[src/rtl/addr_bus_sequencer.sv]
// Selects one of NSRC address sources and runs single/burst accesses onto a registered address bus.
// Latency: ADDR_VALID one cycle after START; each beat holds until MEM_READY, waits are unbounded.
module addr_bus_sequencer #(
   parameter int ADDR_W      = 16,
   parameter int NSRC        = 3,
   parameter int SEL_W       = 2,
   parameter int DEFAULT_SEL = 2,
   parameter int LEN_W       = 4
) (
   input  logic                   CLK,
   input  logic                   RESET,
   input  logic [NSRC*ADDR_W-1:0] SRC_DIN,
   input  logic [SEL_W-1:0]       ADDR_BUSX,
   input  logic                   START,
   input  logic [LEN_W-1:0]       BURST_LEN,
   input  logic [ADDR_W-1:0]      STEP,
   input  logic                   MEM_READY,
   output logic [ADDR_W-1:0]      ADDR,
   output logic                   ADDR_VALID,
   output logic                   BUSY,
   output logic                   DONE,
   output logic                   WRAP
);

   typedef enum logic {
      IDLE  = 1'b0,
      ISSUE = 1'b1
   } state_t;

   state_t            state_q, state_d;
   logic [ADDR_W-1:0] addr_q, addr_d;
   logic [ADDR_W-1:0] step_q, step_d;
   logic [LEN_W-1:0]  rem_q, rem_d;
   logic              done_q, done_d;
   logic              wrap_q, wrap_d;

   int                sel_idx;
   logic [ADDR_W-1:0] src_sel;
   logic [ADDR_W:0]   sum_w;

   // Out-of-range selects fall back to DEFAULT_SEL rather than reading past the packed bus.
   always_comb begin
      sel_idx = (int'(ADDR_BUSX) < NSRC) ? int'(ADDR_BUSX) : DEFAULT_SEL;
      src_sel = '0;
      for (int k = 0; k < NSRC; k++) begin
         if (sel_idx == k) begin
            src_sel = SRC_DIN[k*ADDR_W +: ADDR_W];
         end
      end
   end

   assign sum_w = {1'b0, addr_q} + {1'b0, step_q};

   always_comb begin
      state_d = state_q;
      addr_d  = addr_q;
      step_d  = step_q;
      rem_d   = rem_q;
      done_d  = 1'b0;
      wrap_d  = wrap_q;
      case (state_q)
         IDLE: begin
            if (START) begin
               addr_d  = src_sel;
               step_d  = STEP;
               rem_d   = (BURST_LEN == '0) ? LEN_W'(1) : BURST_LEN;
               wrap_d  = 1'b0;
               state_d = ISSUE;
            end
         end
         ISSUE: begin
            if (MEM_READY) begin
               if (rem_q == LEN_W'(1)) begin
                  done_d  = 1'b1;
                  state_d = IDLE;
               end else begin
                  addr_d = sum_w[ADDR_W-1:0];
                  rem_d  = rem_q - LEN_W'(1);
                  if (sum_w[ADDR_W]) begin
                     wrap_d = 1'b1;
                  end
               end
            end
         end
         default: state_d = IDLE;
      endcase
   end

   always_ff @(posedge CLK) begin
      if (RESET) begin
         state_q <= IDLE;
         addr_q  <= '0;
         step_q  <= '0;
         rem_q   <= '0;
         done_q  <= 1'b0;
         wrap_q  <= 1'b0;
      end else begin
         state_q <= state_d;
         addr_q  <= addr_d;
         step_q  <= step_d;
         rem_q   <= rem_d;
         done_q  <= done_d;
         wrap_q  <= wrap_d;
      end
   end

   assign ADDR       = addr_q;
   assign ADDR_VALID = (state_q == ISSUE);
   assign BUSY       = (state_q == ISSUE);
   assign DONE       = done_q;
   assign WRAP       = wrap_q;

endmodule

[config.mk]
export PLATFORM = asap7
export DESIGN_NAME = addr_bus_sequencer
export DESIGN_NICKNAME = d
export VERILOG_FILES = /design/src/rtl/addr_bus_sequencer.sv
export SDC_FILE = /design/constraint.sdc
export NUM_CORES = 1
export LEC_CHECK = 0
export CAP_MARGIN = 10
export CORE_MARGIN = 1.2
export CORE_UTILIZATION = 62
export CORNER = WC
export DETAILED_ROUTE_END_ITERATION = 10
export DONT_BUFFER_PORTS = 1
export GPL_TIMING_DRIVEN = 0
export PLACE_DENSITY = 0.78
export SETUP_SLACK_MARGIN = 10.0
export SLEW_MARGIN = 40
export SYNTH_ARGS = -nofsm -noshare
export SYNTH_HDL_FRONTEND = slang
export SYNTH_SLANG_ARGS = --single-unit
[constraint.sdc]
# times in ps, capacitances in fF
create_clock -name CLK -period 600 [get_ports CLK]
set_clock_uncertainty 15 [all_clocks]
set_input_delay 30 -clock CLK [delete_from_list [all_inputs] [get_ports CLK]]
set_output_delay 30 -clock CLK [all_outputs]
set_load 5 [all_outputs]
### Yosys cells after proc, flatten, opt, wreduce, memory -nomap -nowiden

Index checks and enable logic that the tools add are counted.

| cells by class | value |
|---|---|
| magnitude comparators | 1 |
| $add $sub $neg | 2 |
| bitwise logic cells | 2 |
| muxes and demuxes | 23 |
| reduce and logical (&&, ||, !) cells | 6 |
| eq/ne operators | 7 |

Operators with widths:

| kind | count |
|---|---|
| 2-to-1 mux 16 bit | 6 |
| zero test 32 bit | 1 |
| case mux 16 bit (2 select lines) | 1 |
| adder 16 x 16 -> 17 bit | 1 |
| 2-to-1 mux 4 bit | 4 |
| 2-to-1 mux 1 bit | 8 |
| case mux 4 bit (2 select lines) | 1 |
| inequality test 2 bit, second input constant | 3 |
| == test 4 x 1 -> 1 bit, second input constant | 1 |
| zero test 4 bit | 1 |
| case mux 1 bit (2 select lines) | 2 |
| AND reduction 4 bit | 1 |
| subtractor 4 x 1 -> 4 bit, second input constant | 1 |
| AND reduction 3 bit | 1 |
| OR reduction 3 bit | 1 |
| == test 2 x 1 -> 1 bit, second input constant | 1 |
| == test 2 bit, second input constant | 1 |
| < comparator 2 bit, second input constant | 1 |
| 2-to-1 mux 2 bit | 1 |
| inequality test 2 x 1 -> 1 bit, second input constant | 1 |
| inverter 1 bit | 2 |
| AND reduction 2 bit | 1 |

| storage, ports and cells | value |
|---|---|
| output and inout bits | 20 |
| input port bits | 74 |
| bits in registers | 39 |

### Logic depth before layout (Yosys ltp)

Gate-level depths: netlist (run 1).

| logic depth | value |
|---|---|
| word-level depth | 8 |
| depth in mapped cells | 9 |

### Worst setup path before layout (run 1)

No wires, ideal clock.

| path | value |
|---|---|
| path type | register to register |
| from | reg addr_q[1] (netlist: ADDR[1]) |
| to | reg addr_q[8] (netlist: ADDR[8]) |
| slack | 31.9 ps |
| stages on the path, launching flop included | 10 |
| required time | 577.1 ps |
| setup time | 7.9 ps |
| data arrival time | 545.2 ps |
| cell sequence | DFFHQNx1 INVx1 FAx1 MAJx2 OA221x2 OR4x1 AND3x2 OR4x1 OA211x2 BUFx6f |

| on the way | value |
|---|---|
| cells in the longest elaborated chain, start to end | 4 |

RTL lines:

| element | line | text |
|---|---|---|
| from (decl) | 31 | `logic [ADDR_W-1:0] addr_q, addr_d;` |
| from (signal assigned) | 99 | `addr_q <= addr_d;` |
| adder 16 x 16 -> 17 bit | 52 | `assign sum_w = {1'b0, addr_q} + {1'b0, step_q};` |
| 2-to-1 mux 16 bit | 73 | `if (rem_q == LEN_W'(1)) begin` |
| 2-to-1 mux 16 bit | 72 | `if (MEM_READY) begin` |
| case mux 16 bit (2 select lines) | 61 | `case (state_q)` |

Every way passes these cells. The select of a mux whose other input is x is not followed.
A chain may end at the register's enable or synchronous reset.

### Worst setup path after layout (run 1)

Same ends and word-level chain as after synthesis.

==> out/results.ini, run 1 <==
[floorplanning]
core_area_um2=80.4
fp.dieW_um=11.5
io_pins=94
die_area_um2=131
initial_core_util_pct=63.4
die_y_um=11.5
num_rows=33

[timing]
fin_crit_sh_pct=94.9
finalSetupViolations=0
tightest_slew_ps=109
finalSetupTns_ps=0
rsz0062_at_grt=no
hold_viol=0
fmax_mhz=1760
slew_headroom_pct=65.9
fin_crit_ps=569
drv_slew=0
finalWorstSetupSlack_ps=30.9

[clocking]
cts-root-buf=BUFx2
cts_buffer_depth=2
clkTransAtPathRegs_ps=58
htree_levels=2
cts_tree=built
tritoncts.num_buffers=5
cts_num_sinks=39
clk_latency_ps=82

[detailed_routing]
firstDrtPassIters=4
drt-total-wl_um=1170
routedWlPerCell_um=2.10
drtAntennaViolNets=0
viasPerCell=7.41
drcViolationCount=0
vias=4126
drt_iter0_drc=107

[synth]
syn_area_um2=50.9
seq_area_frac_synth_pct=22.3
synth_area_leaders=DFFHQNx1, OA211x2, NAND2x1, BUFx2, XNOR2x2
synthesis.nets=509
synth_top_cell_by_area=DFFHQNx1
synth_top_area_share_pct=22.3
synth.distinct_cells=37
yosysWarnings=1
ys_seq_elements=39
syn_inst=434
syn_avg_cell_area_um2=0.117

[global_routing]
grt-ovfl-total=0
use_m4_pct=2.81
grt_util_m2_pct=21.5
track_usage_pct=10.6
grt_first_pass_wirelength_um=1850
grt.busiest_layer=M3
grt_max_degree=13
grt_pass1_vias=4012
grtUsagem3_pct=22.2

[pwr]
p_leak_nw=668
ir_drop_mv=1.39
power_density_mw_per_mm2=3470

[setup_path]
end_kind=flip-flop
ff2ff_path_depth=9
path_class=flip-flop to flip-flop
worstPathArrival_ps=644
path_max_fanout=4
start_kind=flip-flop
worstPathRequired_ps=675

[placement]
dp_hpwl_um=893
dp_cells=500
gp_congestion=0.603
place_ws_ps=4.02
io_buffers=0

[finish]
n_antenna_cell=0
final_common_cell=BUFx2
nets=565
most-common-layout-cells=BUFx2, NAND2x1, OA211x2
syn2layout_area_growth_pct=12.3
n_fill_cell=449
regArea_um2=11.4
drive_above_1_share_pct=51.3
instances_no_fill=557
multi_input_area_um2=33.7

[worst_hold_path]
min_path_type=input port to flip-flop
whs_path_depth=3

[outcome]
status=complete, no violations

[flow_run]
drv_cap=0

[Yosys cell counts (all sizes together)]
library cell   n
AND2          26
OA221          1
FA             1
INV           41
NOR3           1
NAND2         45
AND4           7
OA211         44
OA22           3
XOR2          11
NOR2           9
OAI21         10
MAJ            7
XNOR2         21
AOI211         6
OA21          14
AO221          6
OR5            1
OA31           3
OR4            9
OAI22          1
AOI221         1
OR3           12
OR2           12
AO21          25
AND3          13
AOI21         10
AO211          1
OA222          1
BUF           52
NAND3          1
DFFHQN        39
[per-layer routing]
layer | wire length [um] | up-vias | part of all wire (%)
M7 | 0 | - | 0
M6 | 0 | 0 | 0
M5 | 88 | 0 | 7.5
M4 | 89 | 86 | 7.6
M3 | 588 | 257 | 50
M2 | 404 | 2200 | 35
M1 | - | 1583 | -
[repair_timing]
action / CTS / global route
hold buffers: 43 / 6
endpoints found under the hold margin: 29 / 6
endpoints found under the setup margin: 1 / 0
gates resized for setup: 1 / 0
setup buffers: 0 / 0
[final timing paths]
check	from	end	slack (ps)
min reg2reg	rem_q[3]	rem_q[3]	97
max	ADDR[1]	ADDR[8]	31
max reg2reg	ADDR[1]	ADDR[8]	31
min	RESET	ADDR[6]	4
[sequential cells by signal, summed over array words and instances, names as in the netlist]
signal / cells
ADDR_VALID: 1
rem_q: 4
ADDR: 16
step_q: 16
DONE: 1
WRAP: 1
[critical path, stage by stage (launching register included)]
cell,delay (ps)
DFFHQNx1,103
INVx2,45
FAx1,47
MAJx2,58
OA221x2,60
OR4x1,69
AND3x2,37
OR4x1,58
OA211x2,57
BUFx6f,27
[cell families after synthesis]
kind of cell               share of synthesized area, %
AOI/OAI and AO/OA                                  29.6
xor gates and xnor gates                           10.2
adders and majority gates                          2.20
buffers and inverters                              11.4
DFF                                                22.3
and+or+nand+nor                                    24.2
[power by group]
| part | internal [W] | leakage [nW] | switching (W) |
|---|---|---|---|
| clock | 0.0000151 | 11.9 | 0.0000210 |
| sequential | 0.0000678 | 109 | 0.00000740 |
| combinational | 0.0000447 | 548 | 0.0000418 |
[final cells by class]
cell class	count	area share, %
multi-input cells	302	59.0
flip-flops and latches	39	19.9
well taps	66	3.36
plain buffers	52	7.06
clock inverters	1	0.127
clock buffers	7	1.20
repair buffers	49	6.24
inverters	41	3.16
[metrics by stage]
stage | instance area (um^2) | total power, W | utilization (%) | hold slack [ps]
2_1_floorplan | 50.9 | 0.000151 | - | 29.1
3_3_place_gp | 52.9 | 0.000158 | 65.8 | 34.0
3_5_place_dp | 52.9 | 0.000159 | 65.8 | 35.0
4_1_cts | 56.8 | 0.000197 | 70.7 | 0.506
5_1_grt | 57.2 | 0.000205 | 71.2 | 0.790
6_report | 57.2 | 0.000198 | 71.2 | 3.81
(Power assumes the default switching activity.)
==> inputs of run 2 (changes only) <==
Clock period 600 ps to 555 ps, I/O delays scaled along.
==> out/results.ini, run 2 (synthesized netlist as in run 1, its figures left out) <==
[outcome]
status=complete, no violations  ; unchanged

[timing]
rsz0062_at_grt=no  ; unchanged
fmax_mhz=1930  ; was 1760 MHz
finalSetupViolations=0  ; unchanged
slew_headroom_pct=64.1  ; was 65.9%
finalSetupTns_ps=0  ; unchanged
tightest_slew_ps=115  ; was 109 ps
fin_crit_sh_pct=93.2  ; was 94.9%
finalWorstSetupSlack_ps=37.8  ; was 30.9 ps
drv_slew=0  ; unchanged
fin_crit_ps=517  ; was 569 ps
hold_viol=0  ; unchanged
holdWs_ps=4.79  ; was 3.81 ps

[setup_path]
crit_slowest_cell=DFFHQNx1  ; unchanged
start_kind=flip-flop  ; unchanged
worstPathCellList=INVx3, FAx1, MAJx2, OA221x2, OR4x1, AND3x2, OR4x1, OA211x2  ; was INVx2, FAx1, MAJx2, OA221x2, OR4x1, AND3x2, OR4x1, OA211x2, BUFx6f
ff2ff_path_depth=8  ; was 9
path_max_fanout=4  ; unchanged
reg2reg_to=ADDR[8]  ; unchanged
end_kind=flip-flop  ; unchanged
endpoint=ADDR[8]  ; unchanged
reg2reg_slack_ps=38  ; was 31 ps
path_class=flip-flop to flip-flop  ; unchanged
r2r_start=ADDR[1]  ; unchanged
crit_top_cell=OR4x1  ; unchanged
worstPathRequired_ps=626  ; was 675 ps
worstPathArrival_ps=589  ; was 644 ps
startpoint=ADDR[1]  ; unchanged
cpPeakStageDelay_ps=103  ; about the same

[placement]
gp_congestion=0.605  ; was 0.603
dp_hpwl_um=892  ; was 893 um
place_area_um2=52.9  ; about the same
place_ws_ps=-9.09  ; was 4.02 ps
io_buffers=0  ; unchanged

[pwr]
ir_drop_mv=1.24  ; was 1.39 mV
finalPower_w=0.000216  ; was 0.000198 W
p_int_w=0.000139  ; was 0.000128 W
power_density_mw_per_mm2=3730  ; was 3470 mW/mm^2
netSwitchingPower_w=0.0000761  ; was 0.0000701 W
sequentialPowerShare_pct=37.6  ; was 38.0%
p_clk_share_pct=18.2  ; about the same
swShare_pct=35.3  ; about the same
p_leak_nw=680  ; was 668 nW
comb_power_share_pct=44.2  ; was 43.9%

[floorplanning]
io_pins=94  ; unchanged
num_rows=33  ; unchanged
initial_core_util_pct=63.4  ; unchanged
die_area_um2=131  ; unchanged
die_y_um=11.5  ; unchanged
fp.dieW_um=11.5  ; unchanged
core_area_um2=80.4  ; unchanged

[detailed_routing]
drt_iter0_drc=73  ; was 107
vias=4095  ; was 4126
firstDrtPassIters=4  ; unchanged
drt-total-wl_um=1180  ; was 1170 um
drcViolationCount=0  ; unchanged
routedWlPerCell_um=2.08  ; was 2.10 um
drtAntennaViolNets=0  ; unchanged
viasPerCell=7.23  ; was 7.41

[clocking]
cts_num_sinks=39  ; unchanged
htree_levels=2  ; unchanged
tritoncts.num_buffers=5  ; unchanged
cts_tree=built  ; unchanged
cts_buffer_depth=2  ; unchanged
cts-root-buf=BUFx2  ; unchanged
clk_latency_ps=82  ; about the same
clkTransAtPathRegs_ps=58  ; about the same

[global_routing]
grtUsagem3_pct=22.3  ; was 22.2%
grt_util_m2_pct=21.7  ; was 21.5%
grt_max_degree=13  ; unchanged
track_usage_pct=10.7  ; was 10.6%
grt_first_pass_wirelength_um=1850  ; about the same
use_m4_pct=2.51  ; was 2.81%
grt-ovfl-total=0  ; unchanged
grt_pass1_vias=4068  ; was 4012
grt.busiest_layer=M3  ; unchanged

[worst_hold_path]
whs_path_depth=3  ; unchanged
min_path_type=input port to flip-flop  ; unchanged
hold_start=START  ; was RESET

[finish]
most-common-layout-cells=BUFx2, NAND2x1, OA211x2  ; unchanged
nets=574  ; was 565
syn2layout_area_growth_pct=13.5  ; was 12.3%
drive_above_1_share_pct=52.2  ; was 51.3%
design_area_um2=57.8  ; was 57.2 um^2
n_fill_cell=461  ; was 449
final_common_cell=BUFx2  ; unchanged
n_antenna_cell=0  ; unchanged

[flow_run]
drv_cap=0  ; unchanged

## run 2: metal layers
layer | vias to the layer above | wire length, um
M5 | 0 | 95
M7 | - | 0
M4 | 84 | 87
M1 | 1602 | -
M2 | 2160 | 409
M3 | 249 | 588
M6 | 0 | 0
## run 2: worst min-delay path by stage
stage	slack, ps	endpoint
finish	5	ADDR[8]
CTS	1	rem_q[0]
global route	0.7	rem_q[1]
global placement	32	DONE
detailed placement	33	DONE
floorplan	27	DONE
## run 2: layout make-up
type | count | area (um^2) | share of cell area [%]
Buffer | 51 | 3.89 | 6.73
Clock buffer | 7 | 0.685 | 1.19
Clock inverter | 1 | 0.0729 | 0.126
Inverter | 41 | 1.82 | 3.15
Multi-Input combinational cell | 302 | 33.7 | 58.4
Sequential cell | 39 | 11.4 | 19.7
Tap cell | 66 | 1.92 | 3.33
Timing Repair Buffer | 59 | 4.30 | 7.44
## run 2: critical path: cells and delay by family, from the launching register on
| family | cells | cell delay, ps |
|---|---|---|
| adders and majority gates | 2 | 94 |
| buffers and inverters | 1 | 37 |
| DFF | 1 | 103 |
| AOI/OAI and AO/OA | 2 | 115 |
| and+or+nand+nor | 3 | 157 |
## run 2: timing repair
action,4_1_cts,5_1_grt
gates cloned,0,0
pin swaps,3,5
setup endpoints to repair,1,1
hold buffers,49,2
hold endpoints to repair,29,2
gates resized for setup,1,0
setup buffers,7,1
## run 2: power groups by stage
stage / Clock, W / Combinational (W) / Sequential [W]
after CTS: 0.0000396 / 0.0000949 / 0.0000811
after detailed placement: 0 / 0.0000879 / 0.0000839
final: 0.0000391 / 0.0000953 / 0.0000811
after floorplan: 0 / 0.0000802 / 0.0000828
after global routing: 0.0000414 / 0.0000994 / 0.0000817
after global placement: 0 / 0.0000872 / 0.0000838
## run 2: stage by stage
| step | std cells | utilization, % |
|---|---|---|
| 6_report | 566 | 71.9 |
| 5_1_grt | 566 | 71.9 |
| 4_1_cts | 564 | 71.9 |
| 3_5_place_dp | 500 | 65.8 |
| 3_3_place_gp | 500 | 65.8 |
| 2_1_floorplan | 434 | - |
==> inputs of run 3 (changes only) <==
Settings changed: CELL_PAD_IN_SITES_DETAIL_PLACEMENT set to 1, CELL_PAD_IN_SITES_GLOBAL_PLACEMENT set to 1, CORE_UTILIZATION 62 to 49, PLACE_DENSITY 0.78 to 0.81.
==> out/results.ini, run 3 (synthesized netlist as in run 1, its figures left out) <==
[outcome]
status=complete, no violations  ; unchanged

[setup_path]
ff2ff_path_depth=9  ; was 8
start_kind=flip-flop  ; unchanged
r2r_start=ADDR[1]  ; unchanged
path_class=flip-flop to flip-flop  ; unchanged
worstPathRequired_ps=606  ; was 626 ps
end_kind=flip-flop  ; unchanged
startpoint=ADDR[1]  ; unchanged
worstPathArrival_ps=583  ; was 589 ps
path_max_fanout=3  ; was 4

[clocking]
cts-root-buf=BUFx2  ; unchanged
clk_latency_ps=85  ; was 82 ps
cts_tree=built  ; unchanged
clkTransAtPathRegs_ps=58  ; about the same
cts_num_sinks=39  ; unchanged
cts_buffer_depth=2  ; unchanged
htree_levels=2  ; unchanged
tritoncts.num_buffers=5  ; unchanged

[timing]
fin_crit_sh_pct=95.9  ; was 93.2%
finalSetupViolations=0  ; unchanged
tightest_slew_ps=114  ; was 115 ps
hold_viol=0  ; unchanged
fin_crit_ps=532  ; was 517 ps
slew_headroom_pct=64.5  ; was 64.1%
rsz0062_at_grt=yes  ; was no
fmax_mhz=1880  ; was 1930 MHz
drv_slew=0  ; unchanged

[placement]
dp_cells=508  ; was 500
gp_congestion=0.608  ; was 0.605
io_buffers=0  ; unchanged
dp_hpwl_um=985  ; was 892 um

[detailed_routing]
drtAntennaViolNets=0  ; unchanged
drcViolationCount=0  ; unchanged
drt_iter0_drc=90  ; was 73
firstDrtPassIters=4  ; unchanged
viasPerCell=7.11  ; was 7.23
routedWlPerCell_um=2.23  ; was 2.08 um
vias=4097  ; was 4095
drt-total-wl_um=1280  ; was 1180 um

[floorplanning]
die_y_um=12.6  ; was 11.5 um
fp.dieW_um=12.6  ; was 11.5 um
core_area_um2=101  ; was 80.4 um^2
num_rows=37  ; was 33
die_area_um2=159  ; was 131 um^2
io_pins=94  ; unchanged
initial_core_util_pct=50.2  ; was 63.4%

[pwr]
p_leak_nw=683  ; was 680 nW
comb_power_share_pct=44.7  ; was 44.2%
finalPower_w=0.000215  ; was 0.000216 W
swShare_pct=35.3  ; about the same
p_int_w=0.000138  ; was 0.000139 W
p_clk_share_pct=17.6  ; was 18.2%
ir_drop_mv=1.81  ; was 1.24 mV
power_density_mw_per_mm2=3690  ; was 3730 mW/mm^2
sequentialPowerShare_pct=37.7  ; was 37.6%
netSwitchingPower_w=0.0000759  ; was 0.0000761 W

[finish]
drive_above_1_share_pct=52.4  ; was 52.2%
most-common-layout-cells=BUFx2, NAND2x1, OA211x2  ; unchanged
nets=577  ; was 574
n_antenna_cell=0  ; unchanged
instances_no_fill=576  ; was 566
final_common_cell=BUFx2  ; unchanged
syn2layout_area_growth_pct=14.3  ; was 13.5%
n_fill_cell=800  ; was 461
final_util_pct=57.4  ; was 71.9%

[worst_hold_path]
whs_path_depth=5  ; was 3
hold_start=MEM_READY  ; was START
min_path_type=input port to flip-flop  ; unchanged

[global_routing]
grt_pass1_vias=4195  ; was 4068
grt-ovfl-total=0  ; unchanged
grt_max_degree=12  ; was 13
grt_first_pass_wirelength_um=2010  ; was 1850 um
track_usage_pct=9.73  ; was 10.7%

[flow_run]
drv_cap=0  ; unchanged

run 3: power groups by stage:
stage	Sequential [W]	Clock (W)	Combinational, W
after floorplan	0.0000828	0	0.0000802
after global placement	0.0000838	0	0.0000877
after detailed placement	0.0000839	0	0.0000886
after CTS	0.0000810	0.0000384	0.0000960
after global routing	0.0000816	0.0000403	0.000101
final	0.0000810	0.0000378	0.0000960
run 3: metal layers:
layer  vias to the layer above  global-route usage, %  wire, um
M6                           0                      0         0
M5                           0                   4.25        79
M7                           -                      0         0
M2                        2207                   19.8       464
M1                        1607                      -         -
M3                         211                   20.2       640
M4                          72                   3.09       100
run 3: path summary, 6_finish.rpt:
| kind | end | slack (ps) |
|---|---|---|
| worst min-delay path | DONE | 7 |
| worst max register to register | ADDR[14] | 23 |
| worst min register to register | rem_q[3] | 99 |
| worst max-delay path | ADDR[14] | 23 |
run 3: what timing repair did:
item	4_1_cts	5_1_grt
pin swaps	4	8
setup buffers	8	2
hold buffers	51	2
resized for setup	1	1
setup endpoints to repair	1	3
endpoints found under the hold margin	30	3
run 3: area by class of cell:
class                   count  area [um^2]  share of cell area, %
inverters                  41         1.82                   3.13
well taps                  74         2.16                   3.71
plain buffers              51         3.89                   6.69
clock buffers               7        0.685                   1.18
flip-flops and latches     39         11.4                   19.5
repair buffers             62         4.53                   7.79
multi-input cells         302         33.7                   58.0
run 3: worst max-delay path, cell delays in order, from the launching register on:
cell and delay, ps:
DFFHQNx1 102, INVx3 37, FAx1 41, MAJx2 55
OA221x2 54, BUFx3 32, OR4x2 66, OA211x2 60
XNOR2x1 19, OA21x2 32
run 3: per-stage QoR:
step | instance area, um^2 | setup TNS (ps) | hold slack, ps | worst slack [ps]
global placement | 53.1 | -6.75 | 32.3 | -6.75
global route | 58.2 | 0 | 1.78 | 6.38
floorplan | 51.0 | 0 | 26.8 | 15.3
CTS | 58.1 | 0 | 0.0870 | 10.3
finish | 58.2 | 0 | 6.90 | 23.0
detailed placement | 53.1 | -10.9 | 32.7 | -10.9
